## src/rtl/dff_bank_arbiter_pkg.sv

```systemverilog
// Shared definitions for the register-bank arbiter: FSM state encoding and a
// constant-safe ceiling-log2 helper used to size index and counter fields.
package dff_bank_arbiter_pkg;

  typedef enum logic [1:0] {
    ST_IDLE  = 2'd0,
    ST_GRANT = 2'd1,
    ST_LOAD  = 2'd2,
    ST_HOLD  = 2'd3
  } state_e;

  function automatic int clog2(input int value);
    int result;
    int v;
    result = 0;
    v      = value - 1;
    while (v > 0) begin
      result++;
      v = v >> 1;
    end
    return result;
  endfunction

endpackage

```

## src/rtl/dff_bank_arbiter_rr_pick.sv

```systemverilog
// Combinational round-robin picker: selects the first active request at or
// after i_ptr, wrapping past N-1 back to 0.
module dff_bank_arbiter_rr_pick #(
  parameter int N  = 4,
  parameter int IW = 2
) (
  input  logic [N-1:0]  i_req,
  input  logic [IW-1:0] i_ptr,
  output logic [N-1:0]  o_pick,
  output logic [IW-1:0] o_idx,
  output logic          o_any
);

  function automatic logic [IW-1:0] slot(input logic [IW-1:0] ptr, input int offset);
    return IW'((int'(ptr) + offset) % N);
  endfunction

  always_comb begin
    logic [IW-1:0] w_pos;
    // NOTE: every output gets a default before the loop so no path leaves a latch.
    o_pick = '0;
    o_idx  = '0;
    o_any  = 1'b0;
    w_pos  = '0;
    // Scan from the farthest slot back so the nearest request overwrites last.
    for (int s = N - 1; s >= 0; s--) begin
      w_pos = slot(i_ptr, s);
      if (i_req[w_pos]) begin
        o_pick        = '0;
        o_pick[w_pos] = 1'b1;
        o_idx         = w_pos;
        o_any         = 1'b1;
      end
    end
  end

endmodule

```

## src/rtl/dff_bank_arbiter.sv

```systemverilog
// Shares one W-bit synchronous-clear register among N requesters using
// round-robin grant, a load/ack handshake and an optional post-load hold window.
module dff_bank_arbiter
  import dff_bank_arbiter_pkg::*;
#(
  parameter int N           = 4,
  parameter int W           = 8,
  parameter int HOLD_CYCLES = 2
) (
  input  logic                clk,
  input  logic                rst,
  input  logic                clr,
  input  logic [N-1:0]        req,
  input  logic [N*W-1:0]      data,
  output logic [N-1:0]        gnt,
  output logic [N-1:0]        ack,
  output logic [W-1:0]        q,
  output logic                busy,
  output logic [clog2(N)-1:0] owner
);

  localparam int IW  = clog2(N);
  localparam int HCW = (clog2(HOLD_CYCLES + 1) > 0) ? clog2(HOLD_CYCLES + 1) : 1;

  state_e         r_state;
  logic [N-1:0]   r_gnt;
  logic [N-1:0]   r_ack;
  logic [W-1:0]   r_q;
  logic           r_busy;
  logic [IW-1:0]  r_owner;
  logic [IW-1:0]  r_rr_ptr;
  logic [HCW-1:0] r_hold_cnt;

  logic [N-1:0]   w_pick;
  logic [IW-1:0]  w_pick_idx;
  logic           w_any;
  logic [IW-1:0]  w_owner_next;
  logic [W-1:0]   w_data_arr [N];

  dff_bank_arbiter_rr_pick #(
    .N  (N),
    .IW (IW)
  ) u_rr_pick (
    .i_req  (req),
    .i_ptr  (r_rr_ptr),
    .o_pick (w_pick),
    .o_idx  (w_pick_idx),
    .o_any  (w_any)
  );

  for (genvar i = 0; i < N; i++) begin : g_data
    assign w_data_arr[i] = data[i*W +: W];
  end

  assign w_owner_next = (r_owner == IW'(N - 1)) ? '0 : r_owner + 1'b1;

  // NOTE: all state here uses non-blocking assignments so every register samples pre-edge values.
  always_ff @(posedge clk or posedge rst) begin
    if (rst) begin
      r_state    <= ST_IDLE;
      r_gnt      <= '0;
      r_ack      <= '0;
      r_q        <= '0;
      r_busy     <= 1'b0;
      r_owner    <= '0;
      r_rr_ptr   <= '0;
      r_hold_cnt <= '0;
    end else if (clr) begin
      // Abort whatever is in flight; fairness pointer and last owner survive.
      r_state    <= ST_IDLE;
      r_gnt      <= '0;
      r_ack      <= '0;
      r_q        <= '0;
      r_busy     <= 1'b0;
      r_hold_cnt <= '0;
    end else begin
      r_ack <= '0;
      case (r_state)
        ST_IDLE: begin
          if (w_any) begin
            r_state <= ST_GRANT;
            r_gnt   <= w_pick;
            r_owner <= w_pick_idx;
            r_busy  <= 1'b1;
          end
        end
        ST_GRANT: begin
          r_gnt <= '0;
          if (req[r_owner]) begin
            r_q      <= w_data_arr[r_owner];
            r_ack    <= r_gnt;
            r_rr_ptr <= w_owner_next;
            r_state  <= ST_LOAD;
          end else begin
            r_state <= ST_IDLE;
            r_busy  <= 1'b0;
          end
        end
        ST_LOAD: begin
          if (HOLD_CYCLES > 0) begin
            r_state    <= ST_HOLD;
            r_hold_cnt <= HCW'(1);
          end else begin
            r_state <= ST_IDLE;
            r_busy  <= 1'b0;
          end
        end
        ST_HOLD: begin
          // Requests are ignored here; the counter tops out at HOLD_CYCLES.
          if (r_hold_cnt == HCW'(HOLD_CYCLES)) begin
            r_state    <= ST_IDLE;
            r_hold_cnt <= '0;
            r_busy     <= 1'b0;
          end else begin
            r_hold_cnt <= r_hold_cnt + 1'b1;
          end
        end
        default: begin
          r_state <= ST_IDLE;
          r_busy  <= 1'b0;
        end
      endcase
    end
  end

  assign gnt   = r_gnt;
  assign ack   = r_ack;
  assign q     = r_q;
  assign busy  = r_busy;
  assign owner = r_owner;

endmodule

```

## config.mk

```make
export PLATFORM = asap7
export DESIGN_NAME = dff_bank_arbiter
export DESIGN_NICKNAME = d
export VERILOG_FILES = /design/src/rtl/dff_bank_arbiter_pkg.sv /design/src/rtl/dff_bank_arbiter_rr_pick.sv /design/src/rtl/dff_bank_arbiter.sv
export SDC_FILE = /design/constraint.sdc
export NUM_CORES = 1
export LEC_CHECK = 0
export BUFFER_PORTS_ARGS = -buffer_cell BUFx2_ASAP7_75t_R
export CAP_MARGIN = 25
export CORE_MARGIN = 2
export CORE_UTILIZATION = 53
export CORNER = BC
export DETAILED_ROUTE_END_ITERATION = 7
export PLACE_DENSITY = 0.9
export SYNTH_ARGS = -nofsm -noshare
export SYNTH_HDL_FRONTEND = slang
export SYNTH_SLANG_ARGS = --single-unit
```

## constraint.sdc

```tcl
# times in ps, capacitances in fF
create_clock -name clk -period 220 [get_ports clk]
set_input_delay 44 -clock clk [delete_from_list [all_inputs] [get_ports clk]]
set_output_delay 44 -clock clk [all_outputs]
set_load 1 [all_outputs]
```

==> out/summary.txt, run 1 <==
Run status: complete, no violations
Setup ws final: 19.8 ps
Ant. Diodes: 0
Io pins: 58
Min-Delay Endpoint: r_state[0]
Tightest Pin Transition: 155 ps
Die Height: 11.0 µm
FF-to-FF path depth: 5
Fin util: 0.690
Total Die Area: 121 µm²
Maximum vdd drop: 5.26 mV
Seq/Total Area, Yosys: 0.364
Cells after Synth: 211
Clk Latency, worst-skew pair: 36 ps
Main synth FF type: DFFASRHQNx1
Post-CTS Resized: 0
Placed inst area: 31.8 µm²
Clock Sinks: 25
Slew HR: 0.515
Min cycle time layout: 200 ps
DR vias/cell: 6.28
Vias in the first global route: 1936
Nets: 326
Crit path max fanout: 23
Post-Place Cells: 332
Routed Antenna Nets: 0
Synth async-reset ratio: 1.00
Max-cap violations: 0
Core area: 46.7 µm²
Root Buffer: BUFx2
Mean routed wirelength per cell: 1.70 µm
Syn avg cell area: 0.123 µm²
Setup TNS: 0 ps
Remaining DRCs: 0
CTS tree: done
First-pass DRT Iterations: 4
Final period util: 0.910
Achievable clock frequency: 5000 MHz
Share of cells above drive strength 1: 0.448
Fin. max-slew vios: 0
Synthesis-to-layout area growth: 23.8%
Iteration-0 DRC Markers: 49
Setup CP Type: reg2out
CTS Hold Bufs: 0
Post-synthesis register bit count: 25
Crit. End Element: output port
Vias: 2109
Worst hold path class: in2reg
GRT overflow: 0
Total track usage: 0.0563
CP required: 176 ps
Multi-input logic area: 13.6 µm²
Global-route wire length before repair: 921 µm
Yosys warns: 1
Wirelength, routed: 572 µm
Hold slack final: 16.9 ps
Final Skew: 3.68 ps
Worst hold stages: 2
FF-to-FF End: r_state[1]
Reg clk slew, reported paths: 31 ps
GPL Wtd Cong: 0.534
Leak: 17.1 nW
Num rows: 25
Fin. Hold Viols: 0
Largest net degree at the start of global routing: 26
Die width: 11.0 µm
Placement Setup Slack: 29.9 ps
# fillers: 279
Post-Synthesis Cell Area: 26.0 µm²
Reg2reg start: owner[1]
Crit start category: flip-flop
Reg2Reg Setup Slack: 25 ps
CTS Buf Count: 3
# port buffers: 57
Post-CTS Repair Setup Buffers: 0
Final instance area: 32.2 µm²
Beginning of the worst hold path: clr
Clk buf depth: 2
RSZ-0062 raised after global routing: no
# setup viols final: 0
Total power draw: 829 µW
CP arrival: 156 ps
Starting density of the core: 0.558
Fin cells: 336
Synth cell types: 30
PD cells: 25700 nW/µm²
Htree depth: 1
Reg area: 9.48 µm²
Post-DP HPWL: 475 µm
==> flip-flops by register name, summed over array words and instances, names as in the netlist <==
register,count
gnt,4
q,8
ack,4
r_hold_cnt,2
r_state,2
busy,1
owner,2
r_rr_ptr,2
==> worst max-delay path, stage by stage, from the launching register on <==
cell         delay, ps
DFFASRHQNx1         47
BUFx6f              21
INVx2               27
BUFx2               21
==> per-layer routing <==
metal	wire, µm	global-route usage
M2	186	0.116
M5	53	0.0341
M7	0	0
M6	0	0
M4	53	0.00919
M3	277	0.114
==> where the power goes <==
part	total, mW	internal (mW)	switching (mW)	leakage (nW)
Clock	0.0996	0.0495	0.0501	0.359
Sequential	0.229	0.187	0.0426	2.64
Combinational	0.500	0.256	0.243	14.1
==> worst max-delay path by stage <==
stage	start	end	slack (ps)	cells past startpoint
3_3_place_gp	req[0]	r_state[1]	31	5
4_1_cts	owner[0]	owner[0]	20	3
5_1_grt	owner[0]	owner[0]	14	3
2_1_floorplan	clr	q[4]	43	6
6_report	owner[0]	owner[0]	20	3
3_5_place_dp	req[0]	q[4]	30	6
==> placed cells by master (no fill, tap or decap), types with 2 or more instances in the layout <==
master / n
AND4x1: 3
INVx1: 29
INVx2: 3
DFFASRHQNx1: 25
AO21x1: 33
BUFx3: 3
OR4x1: 6
OR3x1: 9
BUFx2: 60
NAND2x1: 12
OA21x2: 7
OAI21x1: 2
OR2x2: 10
TIEHIx1: 25
AND2x2: 25
OA211x2: 12
NOR2x1: 3
AOI21x1: 4
AO221x1: 3
==> logic make-up after synthesis <==
logic type	after synthesis	synth area share
DFF	25	0.364
buffers and inverters	47	0.110
xor gates and xnor gates	1	0.00616
AOI/OAI and AO/OA	67	0.268
other	1	0.00168
and+or+nand+nor	70	0.250
==> synthesized netlist by cell type (4+ instances only) <==
library cell	n	share of area
OA211x2	12	0.054
AND2x2	25	0.084
DFFASRHQNx1	25	0.36
BUFx6f	4	0.022
OA21x2	7	0.027
AOI21x1	4	0.018
OR2x2	10	0.034
OR4x1	6	0.024
NAND2x1	12	0.040
AO21x1	33	0.11
OR3x1	9	0.030
INVx1	29	0.049
BUFx2	8	0.022
==> layout make-up <==
| class | instances | share of cell area |
|---|---|---|
| clock buffer | 4 | 0.0140 |
| inverter | 33 | 0.0471 |
| multi-input combinational | 138 | 0.424 |
| sequential | 25 | 0.294 |
| tap | 50 | 0.0453 |
| tie | 25 | 0.0340 |
| timing repair buffer | 61 | 0.142 |
No activity file was read; power rests on OpenSTA's default activity.
==> run 2, diff against run 1 <==
--- a/config.mk
+++ b/config.mk
@@ -13,4 +13,5 @@
 export DETAILED_ROUTE_END_ITERATION = 7
 export PLACE_DENSITY = 0.9
+export SKIP_LAST_GASP = 1
 export SYNTH_ARGS = -nofsm -noshare
 export SYNTH_HDL_FRONTEND = slang
==> constraint.sdc (replaced) <==
# times in ps, capacitances in fF
create_clock -name clk -period 220 [get_ports clk]
set_input_delay 33 -clock clk [delete_from_list [all_inputs] [get_ports clk]]
set_output_delay 33 -clock clk [all_outputs]
set_load 1 [all_outputs]
==> run 2 against run 1 <==
  * Total power down 2.7%
  * Register-to-register slack worse by 3 ps
  * Largest cell class unchanged
  * Cell count rose by 0.30%
==> out/summary.txt, run 2 (synthesized netlist as in run 1, its figures left out) <==
Hold slack final: 6.09 ps (was 16.9 ps)
Leak: 16.9 nW (was 17.1 nW)
RSZ-0062 raised after global routing: no (unchanged)
Routed wl M3: 279 µm (was 277 µm)
CTS Hold Bufs: 0 (unchanged)
Maximum vdd drop: 6.33 mV (was 5.26 mV)
Max stage delay on crit path: 69 ps (was 47 ps)
Remaining DRCs: 0 (unchanged)
Fin. Hold Viols: 0 (unchanged)
Reg clk slew, reported paths: 30 ps (was 31 ps)
Clk Latency, worst-skew pair: 37 ps (was 36 ps)
Reg2Reg Setup Slack: 22 ps (was 25 ps)
Total track usage: 0.0585 (was 0.0563)
Num rows: 25 (unchanged)
First-pass DRT Iterations: 3 (was 4)
Largest net degree at the start of global routing: 26 (unchanged)
Final period util: 0.907 (was 0.910)
Core area: 46.7 µm² (unchanged)
Max reg flops: 8 (unchanged)
Run status: complete, no violations (unchanged)
FF-to-FF End: q[4] (was r_state[1])
Clock Sinks: 25 (unchanged)
Crit path max fanout: 18 (was 23)
GPL Wtd Cong: 0.526 (was 0.534)
Die Height: 11.0 µm (unchanged)
Global-route wire length before repair: 945 µm (was 921 µm)
Worst hold path class: in2reg (unchanged)
Post-CTS Repair Setup Buffers: 0 (unchanged)
Die width: 11.0 µm (unchanged)
PD cells: 25100 nW/µm² (was 25700 nW/µm²)
CP max-delay cell: DFFASRHQNx1 (unchanged)
Routed wl M4: 54 µm (was 53 µm)
# port buffers: 57 (unchanged)
Starting density of the core: 0.558 (unchanged)
Commonest non-fill, non-tap cells in the layout: BUFx2, AO21x1, INVx1 (unchanged)
Clk buf depth: 2 (unchanged)
Crit. End Element: output port (unchanged)
Levels on crit path: 2 (was 3)
Mean routed wirelength per cell: 1.74 µm (was 1.70 µm)
Post-DP HPWL: 490 µm (was 475 µm)
CP arrival: 167 ps (was 156 ps)
Crit path buf inv count: 2 (was 3)
Synthesis-to-layout area growth: 23.3% (was 23.8%)
Max-cap violations: 0 (unchanged)
# setup viols final: 0 (unchanged)
Crit-path cells: INVx2, BUFx2 (was BUFx6f, INVx2, BUFx2)
Vias in the first global route: 2001 (was 1936)
Min cycle time layout: 200 ps (about the same)
Nets: 327 (was 326)
Achievable clock frequency: 5010 MHz (was 5000 MHz)
Setup CP Type: reg2out (unchanged)
Root Buffer: BUFx2 (unchanged)
Vias: 2152 (was 2109)
Reg2reg start: owner[0] (was owner[1])
Fin. max-slew vios: 0 (unchanged)
Setup TNS: 0 ps (unchanged)
Final Skew: 3.82 ps (was 3.68 ps)
DRT M2 WL: 197 µm (was 186 µm)
Htree depth: 1 (unchanged)
Tightest Pin Transition: 154 ps (was 155 ps)
Total Die Area: 121 µm² (unchanged)
CTS tree: done (unchanged)
Iteration-0 DRC Markers: 59 (was 49)
CP required: 187 ps (was 176 ps)
Routed Antenna Nets: 0 (unchanged)
Post-CTS Resized: 0 (unchanged)
DR vias/cell: 6.39 (was 6.28)
CTS Buf Count: 3 (unchanged)
GRT overflow: 0 (unchanged)
Commonest non-fill, non-tap cell in the layout: BUFx2 (unchanged)
Beginning of the worst hold path: clr (unchanged)
Slew HR: 0.520 (was 0.515)
Worst hold stages: 2 (unchanged)
Io pins: 58 (unchanged)
Wirelength, routed: 588 µm (was 572 µm)
Top delay family on crit path: flip-flops (was buffers and inverters)
Share of cells above drive strength 1: 0.449 (was 0.448)
Min-Delay Endpoint: r_state[0] (unchanged)
Crit start category: flip-flop (unchanged)
Ant. Diodes: 0 (unchanged)
FF-to-FF path depth: 5 (unchanged)
[run 2: cell types whose count changed in the layout (fill, tap and decap cells not counted), sizes merged]
cell,delta
BUF,+1
[run 2: power breakdown]
group	internal, mW	total [mW]	switching [mW]
logic	0.258	0.496	0.239
clock network	0.0244	0.0732	0.0488
registers	0.187	0.237	0.0500
total	0.469	0.806	0.337
[run 2: how the worst max path moves through the flow]
stage,endpoint,start
after floorplan,q[4],r_state[1]
after global placement,q[4],owner[0]
after detailed placement,q[4],owner[0]
after CTS,owner[0],owner[0]
after global routing,owner[0],owner[0]
final,owner[0],owner[0]
[run 2: metal layers]
layer,global-route usage,vias up,share of wire
M5,0.0398,0,0.097
M6,0,0,0
M1,-,831,-
M3,0.114,153,0.47
M4,0.0108,43,0.092
M7,0,-,0
M2,0.121,1125,0.34
[run 2: area by class of cell]
type                    instances  area (µm²)
well taps                      50        1.46
fillers                       266        14.6
repair buffers                 62        4.59
multi-input cells             138        13.6
inverters                      33        1.52
flip-flops and latches         25        9.48
clock buffers                   4       0.292
tie cells                      25        1.09
[run 2: per-stage QoR]
stage / cells / power (mW) / setup slack [ps] / utilization / instance area, µm²
after floorplan: 235 / 0.658 / 43.7 / - / 27.1
after global placement: 333 / 0.731 / 29.1 / 0.681 / 31.8
after detailed placement: 333 / 0.736 / 25.7 / 0.681 / 31.8
after CTS: 337 / 0.808 / 21.5 / 0.688 / 32.1
after global routing: 337 / 0.837 / 14.1 / 0.688 / 32.1
final: 337 / 0.806 / 20.4 / 0.688 / 32.1
[run 2: worst reg2reg max path, delay by kind of cell (launching register included)]
kind             cells  stage delay [ps]
flip-flops           1               69
AO/OA/AOI/OAI        3               85
AND/OR/NAND/NOR      2               44
==> run 3, diff against run 2 <==
PLACE_DENSITY = 0.84   (was 0.9)
==> run 3 against run 2 <==
  * Global-route usage shrank 0.17 points
  * Critical path depth rose by 3
  * Highest routed layer unchanged
  * Clock skew fell by 0.20 ps
  * Register-to-register slack worse by 5 ps
  * Total power fell by 0.46%
  * Wire length shrank 0.85%
  * Clock power increased by 6.3%
  * Critical path type is now reg2reg
  * Cell area down 0.23%
  * Flip-flop and latch count stayed put
  * Die area did not move
  * Cell count down 0.30%
==> out/summary.txt, run 3 (synthesized netlist as in run 1, its figures left out) <==
Run status: complete, no violations (unchanged)
Largest net degree at the start of global routing: 26 (unchanged)
Crit path max fanout: 17 (was 18)
RSZ-0062 raised after global routing: no (unchanged)
Commonest non-fill, non-tap cell in the layout: BUFx2 (unchanged)
Post-DP HPWL: 474 µm (was 490 µm)
Mean routed wirelength per cell: 1.74 µm (about the same)
Ant. Diodes: 0 (unchanged)
Global-route wire length before repair: 919 µm (was 945 µm)
Share of cells above drive strength 1: 0.448 (was 0.449)
Iteration-0 DRC Markers: 35 (was 59)
CTS Buf Count: 3 (unchanged)
CP required: 257 ps (was 187 ps)
CTS tree: done (unchanged)
Num rows: 25 (unchanged)
# setup viols final: 0 (unchanged)
Routed Antenna Nets: 0 (unchanged)
GPL Wtd Cong: 0.523 (was 0.526)
Maximum vdd drop: 5.78 mV (was 6.33 mV)
Max reg flops: 8 (unchanged)
Final Skew: 3.61 ps (was 3.82 ps)
Htree depth: 1 (unchanged)
Io pins: 58 (unchanged)
Vias in the first global route: 1888 (was 2001)
Min cycle time layout: 202 ps (was 200 ps)
Clock Sinks: 25 (unchanged)
Total track usage: 0.0568 (was 0.0585)
Leak: 16.9 nW (about the same)
Total Die Area: 121 µm² (unchanged)
Commonest non-fill, non-tap cells in the layout: BUFx2, AO21x1, INVx1 (unchanged)
Fin. max-slew vios: 0 (unchanged)
First-pass DRT Iterations: 2 (was 3)
Max-cap violations: 0 (unchanged)
Final period util: 0.920 (was 0.907)
Remaining DRCs: 0 (unchanged)
Wirelength, routed: 583 µm (was 588 µm)
GRT overflow: 0 (unchanged)
Slew HR: 0.517 (was 0.520)
Root Buffer: BUFx2 (unchanged)
Clk Latency, worst-skew pair: 38 ps (was 37 ps)
Core area: 46.7 µm² (unchanged)
# port buffers: 57 (unchanged)
Post-CTS Resized: 0 (unchanged)
Vias: 2142 (was 2152)
Nets: 326 (was 327)
Setup TNS: 0 ps (unchanged)
CP arrival: 239 ps (was 167 ps)
Die width: 11.0 µm (unchanged)
Total power draw: 802 µW (was 806 µW)
Post-CTS Repair Setup Buffers: 0 (unchanged)
Reg clk slew, reported paths: 33 ps (was 30 ps)
PD cells: 25100 nW/µm² (about the same)
Worst hold path class: in2reg (unchanged)
DR vias/cell: 6.38 (was 6.39)
Achievable clock frequency: 4940 MHz (was 5010 MHz)
Tightest Pin Transition: 155 ps (was 154 ps)
# fillers: 266 (unchanged)
Crit start category: flip-flop (unchanged)
Setup CP Type: reg2reg (was reg2out)
Starting density of the core: 0.558 (unchanged)
Clk buf depth: 2 (unchanged)
CTS Hold Bufs: 0 (unchanged)
Crit. End Element: flip-flop (was output port)
Die Height: 11.0 µm (unchanged)
Fin. Hold Viols: 0 (unchanged)
Synthesis-to-layout area growth: 23.0% (was 23.3%)
[run 3: cell count changes in the layout (fill, tap and decap cells not counted), sizes merged]
cell / before / now
BUF: 66 / 64
INV: 33 / 34
[run 3: metal layers]
layer | vias to the layer above | wire [µm] | track usage
M7 | - | 0 | 0
M6 | 0 | 0 | 0
M5 | 0 | 50 | 0.0344
M4 | 40 | 54 | 0.0144
M3 | 139 | 273 | 0.107
M2 | 1134 | 204 | 0.122
M1 | 829 | - | -
[run 3: worst max-delay path, cell delays in order, from the launching register on]
cell	delay, ps
DFFASRHQNx1	70
NAND2x1	19
OA211x2	28
NOR3x2	24
OA211x2	38
AO21x2	18
[run 3: final cells by class]
type	count	area, µm²	share of cell area
inverter	33	1.52	0.0474
clock buffer	3	0.219	0.00683
clock inverter	1	0.0875	0.00273
tap	50	1.46	0.0456
timing repair buffer	61	4.51	0.141
tie	25	1.09	0.0342
multi-input combinational	138	13.6	0.426
sequential	25	9.48	0.296
[run 3: stage by stage]
step	instance area (µm²)	hold slack, ps	worst slack [ps]	cells	util
after detailed placement	31.7	47.9	24.0	332	0.679
after global placement	31.7	47.7	26.8	332	0.679
after global routing	32.0	3.18	12.4	336	0.686
final	32.0	3.79	17.6	336	0.686
after CTS	32.0	3.75	18.7	336	0.686
after floorplan	27.1	45.8	43.7	235	-
[run 3: power by group]
group          switching (mW)  leakage [nW]  internal (mW)
registers              0.0509          2.64          0.187
clock network          0.0558         0.196         0.0220
logic                   0.234          14.1          0.253
total                   0.340          16.9          0.462
[run 3: final timing paths]
path	cells past startpoint	endpoint	slack (ps)	startpoint
setup / recovery	5	q[4]	18	owner[0]
hold / removal	2	r_state[0]	4	clr
setup reg to reg	5	q[4]	18	owner[0]
hold reg to reg	2	q[0]	48	q[0]
max in group asynchronous	2	q[3]	165	rst
min in group asynchronous	2	ack[3]	28	rst
